===== src/rtl/pe_issue_ctrl.sv =====
// Single-issue sequencer: decodes PE instructions, dispatches ARITH/ACT ops to
// their execution unit over valid/ready, waits for completion and counts retires.
module pe_issue_ctrl #(
    parameter int TIMEOUT_CYCLES = 255,
    parameter int CNT_W          = 16
) (
    input  logic             clk,
    input  logic             rst,
    input  logic             in_valid,
    output logic             in_ready,
    input  logic [31:0]      in_instr,
    output logic             ar_valid,
    input  logic             ar_ready,
    output logic [4:0]       ar_func,
    output logic [19:0]      ar_operands,
    input  logic             ar_done,
    output logic             ac_valid,
    input  logic             ac_ready,
    output logic [4:0]       ac_func,
    output logic [19:0]      ac_operands,
    input  logic             ac_done,
    output logic             busy,
    output logic             illegal_op,
    output logic             timeout_err,
    output logic [CNT_W-1:0] retired_cnt
);

    localparam logic [6:0]  OP_NOP   = 7'b0000000;
    localparam logic [6:0]  OP_ARITH = 7'b0000001;
    localparam logic [6:0]  OP_ACT   = 7'b0000010;
    localparam logic [15:0] TMO_LAST = 16'(TIMEOUT_CYCLES - 1);

    typedef enum logic [1:0] {
        IDLE  = 2'd0,
        ISSUE = 2'd1,
        WAIT  = 2'd2
    } state_t;

    state_t      state;
    state_t      state_nxt;
    logic [31:0] instr_q;
    logic [15:0] tmo_cnt;

    logic [6:0] op_in;
    logic       accept;
    logic       in_is_nop;
    logic       in_is_exec;
    logic       in_is_illegal;
    logic       sel_arith;
    logic       unit_valid;
    logic       unit_ready;
    logic       unit_done;
    logic       tmo_hit;
    logic       retire;

    assign op_in         = in_instr[31:25];
    assign accept        = in_valid && in_ready;
    assign in_is_nop     = (op_in == OP_NOP);
    assign in_is_exec    = (op_in == OP_ARITH) || (op_in == OP_ACT);
    assign in_is_illegal = !in_is_nop && !in_is_exec;

    // Only ARITH and ACT ever reach ISSUE/WAIT, so one bit selects the unit.
    assign sel_arith  = (instr_q[31:25] == OP_ARITH);
    assign unit_ready = sel_arith ? ar_ready : ac_ready;
    assign unit_done  = sel_arith ? ar_done  : ac_done;
    assign unit_valid = (state == ISSUE);
    assign tmo_hit    = (tmo_cnt == TMO_LAST);

    assign retire = (accept && in_is_nop) || ((state == WAIT) && unit_done);

    // State register
    always_ff @(posedge clk) begin
        if (rst) state <= IDLE;
        else     state <= state_nxt;
    end

    // Next-state logic
    always_comb begin
        state_nxt = state;
        case (state)
            IDLE:    if (accept && in_is_exec) state_nxt = ISSUE;
            ISSUE:   if (unit_valid && unit_ready) state_nxt = WAIT;
            WAIT:    if (unit_done || tmo_hit) state_nxt = IDLE;
            default: state_nxt = IDLE;
        endcase
    end

    // Outputs: dispatch fields are gated so the idle unit sees zeros.
    always_comb begin
        in_ready    = (state == IDLE);
        busy        = (state != IDLE);
        ar_valid    = unit_valid && sel_arith;
        ac_valid    = unit_valid && !sel_arith;
        ar_func     = ar_valid ? instr_q[24:20] : 5'd0;
        ar_operands = ar_valid ? instr_q[19:0]  : 20'd0;
        ac_func     = ac_valid ? instr_q[24:20] : 5'd0;
        ac_operands = ac_valid ? instr_q[19:0]  : 20'd0;
    end

    always_ff @(posedge clk) begin
        if (rst) begin
            instr_q     <= '0;
            tmo_cnt     <= '0;
            illegal_op  <= 1'b0;
            timeout_err <= 1'b0;
            retired_cnt <= '0;
        end else begin
            if (accept) instr_q <= in_instr;
            // Counter runs only while staying in WAIT; it restarts at 0 on entry.
            if ((state == WAIT) && (state_nxt == WAIT)) tmo_cnt <= tmo_cnt + 16'd1;
            else                                        tmo_cnt <= '0;
            illegal_op  <= accept && in_is_illegal;
            timeout_err <= (state == WAIT) && !unit_done && tmo_hit;
            if (retire) retired_cnt <= retired_cnt + 1'b1;
        end
    end

endmodule


===== config.mk =====
export PLATFORM = ihp-sg13g2
export DESIGN_NAME = pe_issue_ctrl
export DESIGN_NICKNAME = d
export VERILOG_FILES = /design/src/rtl/pe_issue_ctrl.sv
export SDC_FILE = /design/constraint.sdc
export NUM_CORES = 1
export LEC_CHECK = 0
export ABC_AREA = 0
export BUFFER_PORTS_ARGS = -buffer_cell sg13g2_buf_2
export CAP_MARGIN = 10
export CORE_ASPECT_RATIO = 1.1
export CORE_MARGIN = 25
export CORE_UTILIZATION = 30
export DETAILED_ROUTE_END_ITERATION = 7
export PLACE_DENSITY = 0.49
export SKIP_CTS_REPAIR_TIMING = 1
export SYNTH_ARGS = -nofsm -noshare
export SYNTH_HDL_FRONTEND = slang
export SYNTH_SLANG_ARGS = --single-unit

===== constraint.sdc =====
create_clock -name clk -period 1.4 [get_ports clk]
set_input_delay 0.14 -clock clk [delete_from_list [all_inputs] [get_ports clk]]
set_output_delay 0.14 -clock clk [all_outputs]
set_load 0.01 [all_outputs]

==> results of run 1 <==
-- worst reg2reg max path, stage delays in order (launching register included) --
cell and delay (ns):
dfrbpq_1 0.17, or4_1 0.21, nor4_2 0.21, buf_1 0.17, mux2_2 0.23, buf_4 0.11, a21oi_1 0.09, mux2_1 0.17
-- power by group through the flow --
stage	clock, mW	sequential [mW]	combinational [mW]
6_report	2.45	2.71	0.185
3_5_place_dp	0	2.73	0.168
5_1_grt	2.60	2.71	0.214
4_1_cts	2.50	2.71	0.169
3_3_place_gp	0	2.73	0.166
2_1_floorplan	0	2.73	0.0951
-- kinds of logic (layout without fill, tap and decap cells) --
logic type,count (synthesis),after routing,synth area share
compound gates,49,49,0.07591
buf+inv,31,211,0.04014
mux,18,18,0.04943
flops,68,68,0.5014
simple gates,232,232,0.2971
xor+xnor,16,16,0.03495
other cells,1,68,0.001092
-- placed cells by master (no fill, tap or decap), types with 7 or more instances in the layout --
cell | synthesis | final
buf_1 | 16 | 43
nor2_1 | 37 | 36
buf_2 | 4 | 116
buf_8 | 2 | 9
nand4_1 | 9 | 9
buf_16 | 0 | 16
nand3_1 | 12 | 12
and2_1 | 53 | 53
mux2_1 | 17 | 16
a21oi_2 | 10 | 10
inv_1 | 7 | 19
nand2_1 | 79 | 79
dlygate4sd3_1 | 0 | 7
dfrbpq_1 | 68 | 68
xor2_1 | 10 | 10
a21oi_1 | 37 | 37
tiehi | 1 | 68
nor2b_1 | 18 | 17
-- worst paths after layout --
path | from | to | slack, ns
worst max-delay path | instr_q[27] | ar_operands[16] | -0.15
worst min-delay path | in_instr[12] | instr_q[12] | 0.02
worst max register to register | instr_q[27] | retired_cnt[7] | -0.07
worst min register to register | instr_q[30] | instr_q[30] | 0.29
-- stage by stage --
stage	power (mW)	cells
CTS	5.382	650
global route	5.524	662
finish	5.345	662
global placement	2.898	621
floorplan	2.821	482
detailed placement	2.902	621
-- flip-flops by register name, indices dropped and copies added, names as in the netlist --
name         cells
instr_q         32
illegal_op       1
retired_cnt     16
timeout_err      1
tmo_cnt         16
state            2
-- metal layers --
| layer | up-vias | global-route usage |
|---|---|---|
| Metal1 | 1842 | - |
| Metal2 | 1388 | 0.1159 |
| Metal3 | 12 | 0.09193 |
| Metal4 | 0 | 0 |
| Metal5 | - | 0 |
-- final cells by class --
| cell class | instances | area share |
|---|---|---|
| flip-flops and latches | 68 | 0.3537 |
| clock buffers | 17 | 0.07956 |
| repair buffers | 175 | 0.1786 |
| multi-input cells | 315 | 0.3248 |
| inverters | 7 | 0.004045 |
| clock inverters | 12 | 0.006935 |
| tie cells | 68 | 0.05240 |
==> out/metrics.csv, run 1 <==
stage,metric,value,unit
detailed_routing,DR WL Metal4,59,um
cells_and_area,Util after Layout,0.4414,
global_routing,gr ovfl total,0,
setup_path,"delay-heaviest family, CP",simple AND/OR/NAND/NOR gates,
sta,relative slew slack,0.8655,
setup_path,"Max FO, Critical Path",7,
power,power per cell area,567.4,nW/um2
sta,Worst Max-Slew Pin Slew,0.3372,ns
run_status,status,"finished, violations left",
placement,placement-stage worst setup slack,-0.04981,ns
power,Gate power share,0.035,
detailed_routing,via-per-instance ratio,4.897,
clock_tree,CTS tree,built,
global_routing,first-pass GRT wire length,22590,um
setup_path,CP Launch Type,register,
setup_path,Setup CP Type,reg -> out,
cells_and_area,area of the multi-input gates,3059,um2
power,part of the power in registers,0.507,
floorplan,Boundary Pins,111,
sta,FMAX,643.5,MHz
detailed_routing,DRC viols,0,
setup_path,crit path cell chain,or4_1 > nor4_2 > nor2b_2 > buf_8 > buf_8 > and2_1 > buf_2,
logic_synthesis,Synth top area share,0.5014,
logic_synthesis,synthesized instance count,415,
min_path,worst min-delay path class,in -> reg,
logic_synthesis,Post-Syn Area,6644,um2
detailed_routing,1st-iter DRT viols,91,
cells_and_area,Final nets,691,
floorplan,Core ar.,21340,um2
logic_synthesis,YS warnings,1,
sta,setup TNS,-7.465,ns
cells_and_area,share of cells above drive strength 1,0.2417,
setup_path,cell mode on critical path,buf_8,
clock_tree,Root Buffer,buf_8,
detailed_routing,routed length per instance,22.50,um
sta,post-route worst setup slack,-0.1541,ns
logic_synthesis,synthesized flop and latch total,68,
min_path,Worst Hold Depth,3,
logic_synthesis,sequential fraction of the synthesis area,0.5014,
global_routing,initial antenna violation count,0,
detailed_routing,DR pass1 iterations,4,
floorplan,Initial Util,0.3114,
logic_synthesis,Synth top cells by count,"nand2_1 (79), dfrbpq_1 (68), and2_1 (53)",
detailed_routing,via count of the routed design,3242,
sta,Tmin final,1.554,ns
sta,Final Max Slew Viols,0,
setup_path,WP data required,1.26,ns
setup_path,Worst setup EP type,output port,
sta,RSZ-0062 raised after global routing,yes,
sta,final period utilization,1.110,
detailed_routing,routed wl Metal3,7372,um
clock_tree,Clock Path Buffers,2,
power,Max VDD drop,7.518,mV
power,Int Power,4.504,mW
logic_synthesis,synth top area cells,"dfrbpq_1 (50%), nand2_1 (8.6%), and2_1 (7.2%)",
detailed_routing,Metal2 WL,7465,um
clock_tree,CTS Buf Count,17,
floorplan,Die H,206.1,um
sta,clk_skew,0.008946,ns
global_routing,largest net degree at the start of global routing,17,
clock_tree,H-Tree Depth,4,
floorplan,row cnt,40,
setup_path,critical path data arrival time,1.41,ns
detailed_routing,max layer used,Metal4,
power,Switch Pwr,0.8396,mW
logic_synthesis,most frequent cell after synthesis,nand2_1,
cells_and_area,antenna cells,0,
cells_and_area,cell area after layout,9419,um2
logic_synthesis,Synth cell types,31,
power,LEAKAGE,793.6,nW
detailed_routing,post-route ant nets,0,
setup_path,WP depth,7,
job,Max Cap Viol,0,
floorplan,Well Taps,0,
sta,Fin. Hold Viols,0,
placement,Area after DPL,8339,um2
cells_and_area,area grow syn2layout,41.75,%
detailed_routing,Detailed Route WL,14900,um
setup_path,critical path's slowest cell,or4_1,
clock_tree,clk sinks,68,
placement,# port buffers,110,
clock_tree,clock latency on the worst-skew pair,0.30,ns
logic_synthesis,Avg Synthesized Cell Area,16.01,um2
floorplan,die area,39550,um2
power,switch share,0.1571,
global_routing,total track usage,0.05142,
cells_and_area,storage element area,3331,um2
placement,Detail Placement HPWL,12100,um
logic_synthesis,cell taking the most area after synthesis,dfrbpq_1,
global_routing,vias in the first global route,3457,
logic_synthesis,"Top FF cell, synth",dfrbpq_1,
run_status,failing checks,"max-fanout violations, negative setup slack",
sta,Fin Hold WS,0.01631,ns
setup_path,Register-to-Register Path Depth,7,
power,Clock power frac,0.458,
setup_path,CP max stage delay,0.21,ns
clock_tree,"Reg clk slew, reported paths",0.03,ns
floorplan,Die Width,191.9,um
sta,Final Setup Violations,82,
cells_and_area,fill cell count,1347,
sta,max-fanout violation count,1,
placement,GPL Wtd Cong,0.5821,
setup_path,"Buf+Inv Stages, Crit Path",3,
No activity file was read; power rests on OpenSTA's default activity.
==> inputs of run 2 (changes only) <==
Settings changed: PLACE_DENSITY 0.49 to 0.57, RECOVER_POWER set to 25.
==> out/metrics.csv, run 2 (synthesis gave the netlist of run 1 again) <==
stage,metric,value,unit,change
setup_path,Worst setup EP type,output port,,unchanged
run_status,failing checks,"max-fanout violations, negative setup slack",,unchanged
cells_and_area,antenna cells,0,,unchanged
cells_and_area,final cell count without fillers,653,,was 662
detailed_routing,post-route ant nets,0,,unchanged
detailed_routing,Detailed Route WL,15180,um,was 14900 um
sta,post-route worst setup slack,-0.1702,ns,was -0.1541 ns
floorplan,Core ar.,21340,um2,unchanged
clock_tree,Root Buffer,buf_8,,unchanged
setup_path,critical path data arrival time,1.43,ns,was 1.41 ns
clock_tree,CTS tree,built,,unchanged
floorplan,Well Taps,0,,unchanged
global_routing,initial antenna violation count,0,,unchanged
cells_and_area,most frequent cells in the layout,"buf_2 (104), nand2_1 (79), dfrbpq_1 (68), tiehi (68), and2_1 (53)",,"was buf_2 (116), nand2_1 (79), dfrbpq_1 (68), tiehi (68), and2_1 (53)"
power,Max VDD drop,52.69,mV,was 7.518 mV
cells_and_area,share of cells above drive strength 1,0.2404,,was 0.2417
cells_and_area,Util after Layout,0.4384,,was 0.4414
clock_tree,clk sinks,68,,unchanged
cells_and_area,Biggest register,instr_q,,unchanged
detailed_routing,via-per-instance ratio,5.075,,was 4.897
placement,GPL Wtd Cong,0.5863,,was 0.5821
clock_tree,clock latency on the worst-skew pair,0.29,ns,was 0.30 ns
clock_tree,"Reg clk slew, reported paths",0.03,ns,about the same
clock_tree,CTS Buf Count,17,,unchanged
placement,placement-stage worst setup slack,0.008952,ns,was -0.04981 ns
placement,Cells after DPL,616,,was 621
sta,Final Max Slew Viols,0,,unchanged
detailed_routing,DR pass1 iterations,4,,unchanged
placement,Area after DPL,8294,um2,was 8339 um2
floorplan,Die H,206.1,um,unchanged
floorplan,Initial Util,0.3114,,unchanged
sta,clk_skew,0.004175,ns,was 0.008946 ns
global_routing,total track usage,0.05201,,was 0.05142
detailed_routing,DRC viols,0,,unchanged
setup_path,CP Launch Type,register,,unchanged
sta,relative slew slack,0.8776,,was 0.8655
cells_and_area,cell area after layout,9355,um2,was 9419 um2
sta,Worst Max-Slew Pin Slew,0.3069,ns,was 0.3372 ns
floorplan,Boundary Pins,111,,unchanged
sta,FMAX,636.9,MHz,was 643.5 MHz
detailed_routing,Metal2 WL,8163,um,was 7465 um
power,LEAKAGE,796.2,nW,was 793.6 nW
detailed_routing,via count of the routed design,3314,,was 3242
detailed_routing,1st-iter DRT viols,163,,was 91
global_routing,first-pass GRT wire length,22840,um,was 22590 um
global_routing,largest net degree at the start of global routing,17,,unchanged
power,Design Power,5.331,mW,was 5.345 mW
sta,Fin. Hold Viols,0,,unchanged
sta,Fin Hold WS,0.01804,ns,was 0.01631 ns
clock_tree,H-Tree Depth,4,,unchanged
sta,Final Setup Violations,64,,was 82
min_path,worst min-delay path class,in -> reg,,unchanged
cells_and_area,max FFs per register,32,,unchanged
cells_and_area,fill cell count,1352,,was 1347
sta,Tmin final,1.570,ns,was 1.554 ns
floorplan,Die Width,191.9,um,unchanged
sta,final period utilization,1.122,,was 1.110
sta,setup TNS,-6.741,ns,was -7.465 ns
setup_path,beginning of the critical path,instr_q[28],,was instr_q[27]
global_routing,gr ovfl total,0,,unchanged
min_path,Worst Hold Launch,in_instr[22],,was in_instr[12]
setup_path,reg2reg start,instr_q[28],,was instr_q[27]
placement,# port buffers,110,,unchanged
power,power per cell area,569.9,nW/um2,was 567.4 nW/um2
global_routing,vias in the first global route,3510,,was 3457
setup_path,Setup CP Type,reg -> out,,unchanged
detailed_routing,routed wl Metal3,6779,um,was 7372 um
job,Max Cap Viol,0,,unchanged
cells_and_area,Largest regs,"instr_q x32, retired_cnt x16, tmo_cnt x16",,unchanged
cells_and_area,storage element area,3331,um2,unchanged
sta,max-fanout violation count,1,,unchanged
placement,Detail Placement HPWL,12220,um,was 12100 um
cells_and_area,area grow syn2layout,40.80,%,was 41.75%
clock_tree,Clock Path Buffers,2,,unchanged
detailed_routing,routed length per instance,23.24,um,was 22.50 um
setup_path,WP data required,1.26,ns,about the same
cells_and_area,Final nets,682,,was 691
cells_and_area,area of the multi-input gates,3097,um2,was 3059 um2
floorplan,die area,39550,um2,unchanged
run_status,status,"finished, violations left",,unchanged
floorplan,row cnt,40,,unchanged
detailed_routing,DR WL Metal4,232,um,was 59 um
sta,RSZ-0062 raised after global routing,yes,,unchanged
cells_and_area,"commonest non-fill, non-tap cell in the layout",buf_2,,unchanged
setup_path,"Max FO, Critical Path",7,,unchanged
run 2: final timing paths:
| check | slack, ns | cells past startpoint | end |
|---|---|---|---|
| max | -0.17 | 8 | ar_operands[14] |
| min | 0.02 | 3 | instr_q[22] |
| min reg2reg | 0.30 | 2 | instr_q[25] |
| max reg2reg | -0.03 | 8 | retired_cnt[12] |
run 2: per-layer routing:
layer | share of wire | global-route usage | vias up
Metal1 | - | - | 1819
Metal2 | 0.54 | 0.1281 | 1451
Metal3 | 0.45 | 0.08391 | 44
Metal4 | 0.015 | 0.0007906 | 0
Metal5 | 0 | 0 | -
run 2: critical path, stage by stage, from the launching register on:
cell and delay [ns]:
dfrbpq_1 0.18, or4_1 0.21, nor4_2 0.16, buf_1 0.11, nor2b_2 0.12, buf_8 0.10, buf_1 0.08, and2_1 0.09
buf_2 0.09
run 2: power by group:
part	switching [mW]	internal (mW)	total [mW]
logic	0.106	0.0779	0.184
clock network	0.704	1.73	2.44
registers	0.0206	2.69	2.71
total	0.831	4.50	5.33
run 2: cell type report:
class / count / area share
Sequential cell: 68 / 0.3561
Clock inverter: 12 / 0.006982
Inverter: 7 / 0.004073
Multi-Input combinational cell: 315 / 0.3311
Tie cell: 68 / 0.05275
Timing Repair Buffer: 166 / 0.1689
Clock buffer: 17 / 0.08010
==> inputs of run 3 (changes only) <==
==> constraint.sdc (replaced) <==
create_clock -name clk -period 1.4 [get_ports clk]
set_input_delay 0.21 -clock clk [delete_from_list [all_inputs] [get_ports clk]]
set_output_delay 0.21 -clock clk [all_outputs]
set_load 0.01 [all_outputs]
==> out/metrics.csv, run 3 (synthesis gave the netlist of run 1 again) <==
stage,metric,value,unit,change
floorplan,Boundary Pins,111,,unchanged
sta,clk_skew,0.005868,ns,was 0.004175 ns
setup_path,Register-to-Register Path Depth,8,,unchanged
sta,final period utilization,1.141,,was 1.122
detailed_routing,via-per-instance ratio,5.083,,was 5.075
min_path,Hold Path End,instr_q[11],,was instr_q[22]
detailed_routing,DRC viols,0,,unchanged
cells_and_area,antenna cells,0,,unchanged
detailed_routing,routed length per instance,22.89,um,was 23.24 um
cells_and_area,cell area after layout,9350,um2,was 9355 um2
clock_tree,clk sinks,68,,unchanged
cells_and_area,"commonest non-fill, non-tap cell in the layout",buf_2,,unchanged
detailed_routing,post-route ant nets,0,,unchanged
detailed_routing,1st-iter DRT viols,141,,was 163
power,LEAKAGE,797.1,nW,was 796.2 nW
cells_and_area,area grow syn2layout,40.72,%,was 40.80%
detailed_routing,Detailed Route WL,14920,um,was 15180 um
run_status,status,"finished, violations left",,unchanged
cells_and_area,Biggest register,instr_q,,unchanged
sta,Final Max Slew Viols,0,,unchanged
setup_path,WP data required,1.19,ns,was 1.26 ns
setup_path,"Max FO, Critical Path",8,,was 7
cells_and_area,most frequent cells in the layout,"buf_2 (104), nand2_1 (79), dfrbpq_1 (68), tiehi (68), and2_1 (53)",,unchanged
detailed_routing,routed wl Metal3,6772,um,was 6779 um
min_path,Worst Hold Launch,in_instr[11],,was in_instr[22]
min_path,worst min-delay path class,in -> reg,,unchanged
floorplan,Die H,206.1,um,unchanged
sta,RSZ-0062 raised after global routing,yes,,unchanged
setup_path,crit path cell chain,or4_1 > nor4_2 > nor2b_2 > buf_8 > buf_2 > and2_1 > buf_2,,was or4_1 > nor4_2 > buf_1 > nor2b_2 > buf_8 > buf_1 > and2_1 > buf_2
global_routing,total track usage,0.05122,,was 0.05201
placement,placement-stage worst setup slack,0.01256,ns,was 0.008952 ns
setup_path,critical path data arrival time,1.39,ns,was 1.43 ns
cells_and_area,area of the multi-input gates,3072,um2,was 3097 um2
setup_path,Setup CP Type,reg -> out,,unchanged
global_routing,vias in the first global route,3446,,was 3510
placement,Area after DPL,8321,um2,was 8294 um2
floorplan,Die Width,191.9,um,unchanged
cells_and_area,share of cells above drive strength 1,0.2377,,was 0.2404
clock_tree,CTS Buf Count,17,,unchanged
sta,setup TNS,-9.602,ns,was -6.741 ns
cells_and_area,fill cell count,1356,,was 1352
min_path,Worst Hold Depth,3,,unchanged
floorplan,Initial Util,0.3114,,unchanged
clock_tree,Root Buffer,buf_8,,unchanged
cells_and_area,Util after Layout,0.4382,,was 0.4384
global_routing,largest net degree at the start of global routing,17,,unchanged
floorplan,Core ar.,21340,um2,unchanged
sta,relative slew slack,0.8808,,was 0.8776
setup_path,Worst setup EP type,output port,,unchanged
clock_tree,CTS tree,built,,unchanged
global_routing,initial antenna violation count,0,,unchanged
detailed_routing,via count of the routed design,3314,,unchanged
global_routing,gr ovfl total,0,,unchanged
power,Max VDD drop,14.67,mV,was 52.69 mV
setup_path,cell mode on critical path,buf_2,,was buf_1
setup_path,CP Launch Type,register,,unchanged
sta,FMAX,626.0,MHz,was 636.9 MHz
floorplan,row cnt,40,,unchanged
sta,max-fanout violation count,1,,unchanged
cells_and_area,max FFs per register,32,,unchanged
placement,GPL Wtd Cong,0.5857,,was 0.5863
sta,Fin. Hold Viols,0,,unchanged
setup_path,reg2reg start,instr_q[29],,was instr_q[28]
cells_and_area,Final nets,681,,was 682
sta,Worst Max-Slew Pin Slew,0.2990,ns,was 0.3069 ns
global_routing,first-pass GRT wire length,22660,um,was 22840 um
run_status,failing checks,"max-fanout violations, negative setup slack",,unchanged
placement,Detail Placement HPWL,12250,um,was 12220 um
floorplan,Well Taps,0,,unchanged
placement,# port buffers,110,,unchanged
detailed_routing,DR pass1 iterations,4,,unchanged
detailed_routing,Metal2 WL,8034,um,was 8163 um
setup_path,R2R Path End,retired_cnt[14],,was retired_cnt[12]
clock_tree,H-Tree Depth,4,,unchanged
clock_tree,"Reg clk slew, reported paths",0.03,ns,about the same
clock_tree,Clock Path Buffers,2,,unchanged
sta,Tmin final,1.597,ns,was 1.570 ns
setup_path,critical path's slowest cell,or4_1,,unchanged
cells_and_area,storage element area,3331,um2,unchanged
sta,post-route worst setup slack,-0.1974,ns,was -0.1702 ns
power,power per cell area,570.9,nW/um2,was 569.9 nW/um2
sta,Final Setup Violations,80,,was 64
clock_tree,clock latency on the worst-skew pair,0.30,ns,was 0.29 ns
detailed_routing,DR WL Metal4,115,um,was 232 um
floorplan,die area,39550,um2,unchanged
job,Max Cap Viol,0,,unchanged
cells_and_area,Largest regs,"instr_q x32, retired_cnt x16, tmo_cnt x16",,unchanged
setup_path,CP max stage delay,0.21,ns,about the same
setup_path,reg2reg setup slack,-0.04,ns,was -0.03 ns
run 3: worst max path at each step:
| stage | cells after the start | startpoint | end | slack, ns |
|---|---|---|---|---|
| final | 7 | instr_q[29] | ar_func[4] | -0.20 |
| after global routing | 7 | instr_q[28] | ar_operands[12] | -0.30 |
| after CTS | 7 | instr_q[30] | ac_operands[2] | -0.31 |
| after detailed placement | 7 | instr_q[30] | ac_operands[2] | 0.01 |
| after global placement | 8 | in_instr[27] | retired_cnt[14] | 0.03 |
| after floorplan | 6 | instr_q[27] | ar_operands[10] | 0.10 |
run 3: layer usage:
layer	GRT usage	part of all wire	vias to the layer above
Metal1	-	-	1823
Metal4	0	0.0077	0
Metal2	0.1267	0.54	1456
Metal5	0	0	-
Metal3	0.08277	0.45	35
run 3: final cells by class:
class | count | share of cell area
clock buffer | 17 | 0.08015
multi-input combinational | 315 | 0.3285
tie | 68 | 0.05278
timing repair buffer | 165 | 0.1712
clock inverter | 12 | 0.006986
inverter | 7 | 0.004075
sequential | 68 | 0.3563
run 3: metrics by stage:
stage / hold WS (ns) / std cells / total power, mW
global route: 0.05717 / 652 / 5.500
global placement: 0.2916 / 619 / 2.900
detailed placement: 0.2978 / 619 / 2.904
finish: 0.08505 / 652 / 5.338
floorplan: 0.2757 / 482 / 2.821
CTS: 0.06397 / 648 / 5.379
run 3: report_power, final:
group	switching [mW]	total (mW)	internal [mW]
Sequential	0.0212	2.71	2.69
Clock	0.716	2.45	1.73
Combinational	0.104	0.177	0.0729
run 3: critical path: cells and delay by family (launching register included):
| family | cells | cell delay (ns) |
|---|---|---|
| and+or+nand+nor | 4 | 0.64 |
| DFF | 1 | 0.17 |
| buffers and inverters | 3 | 0.28 |
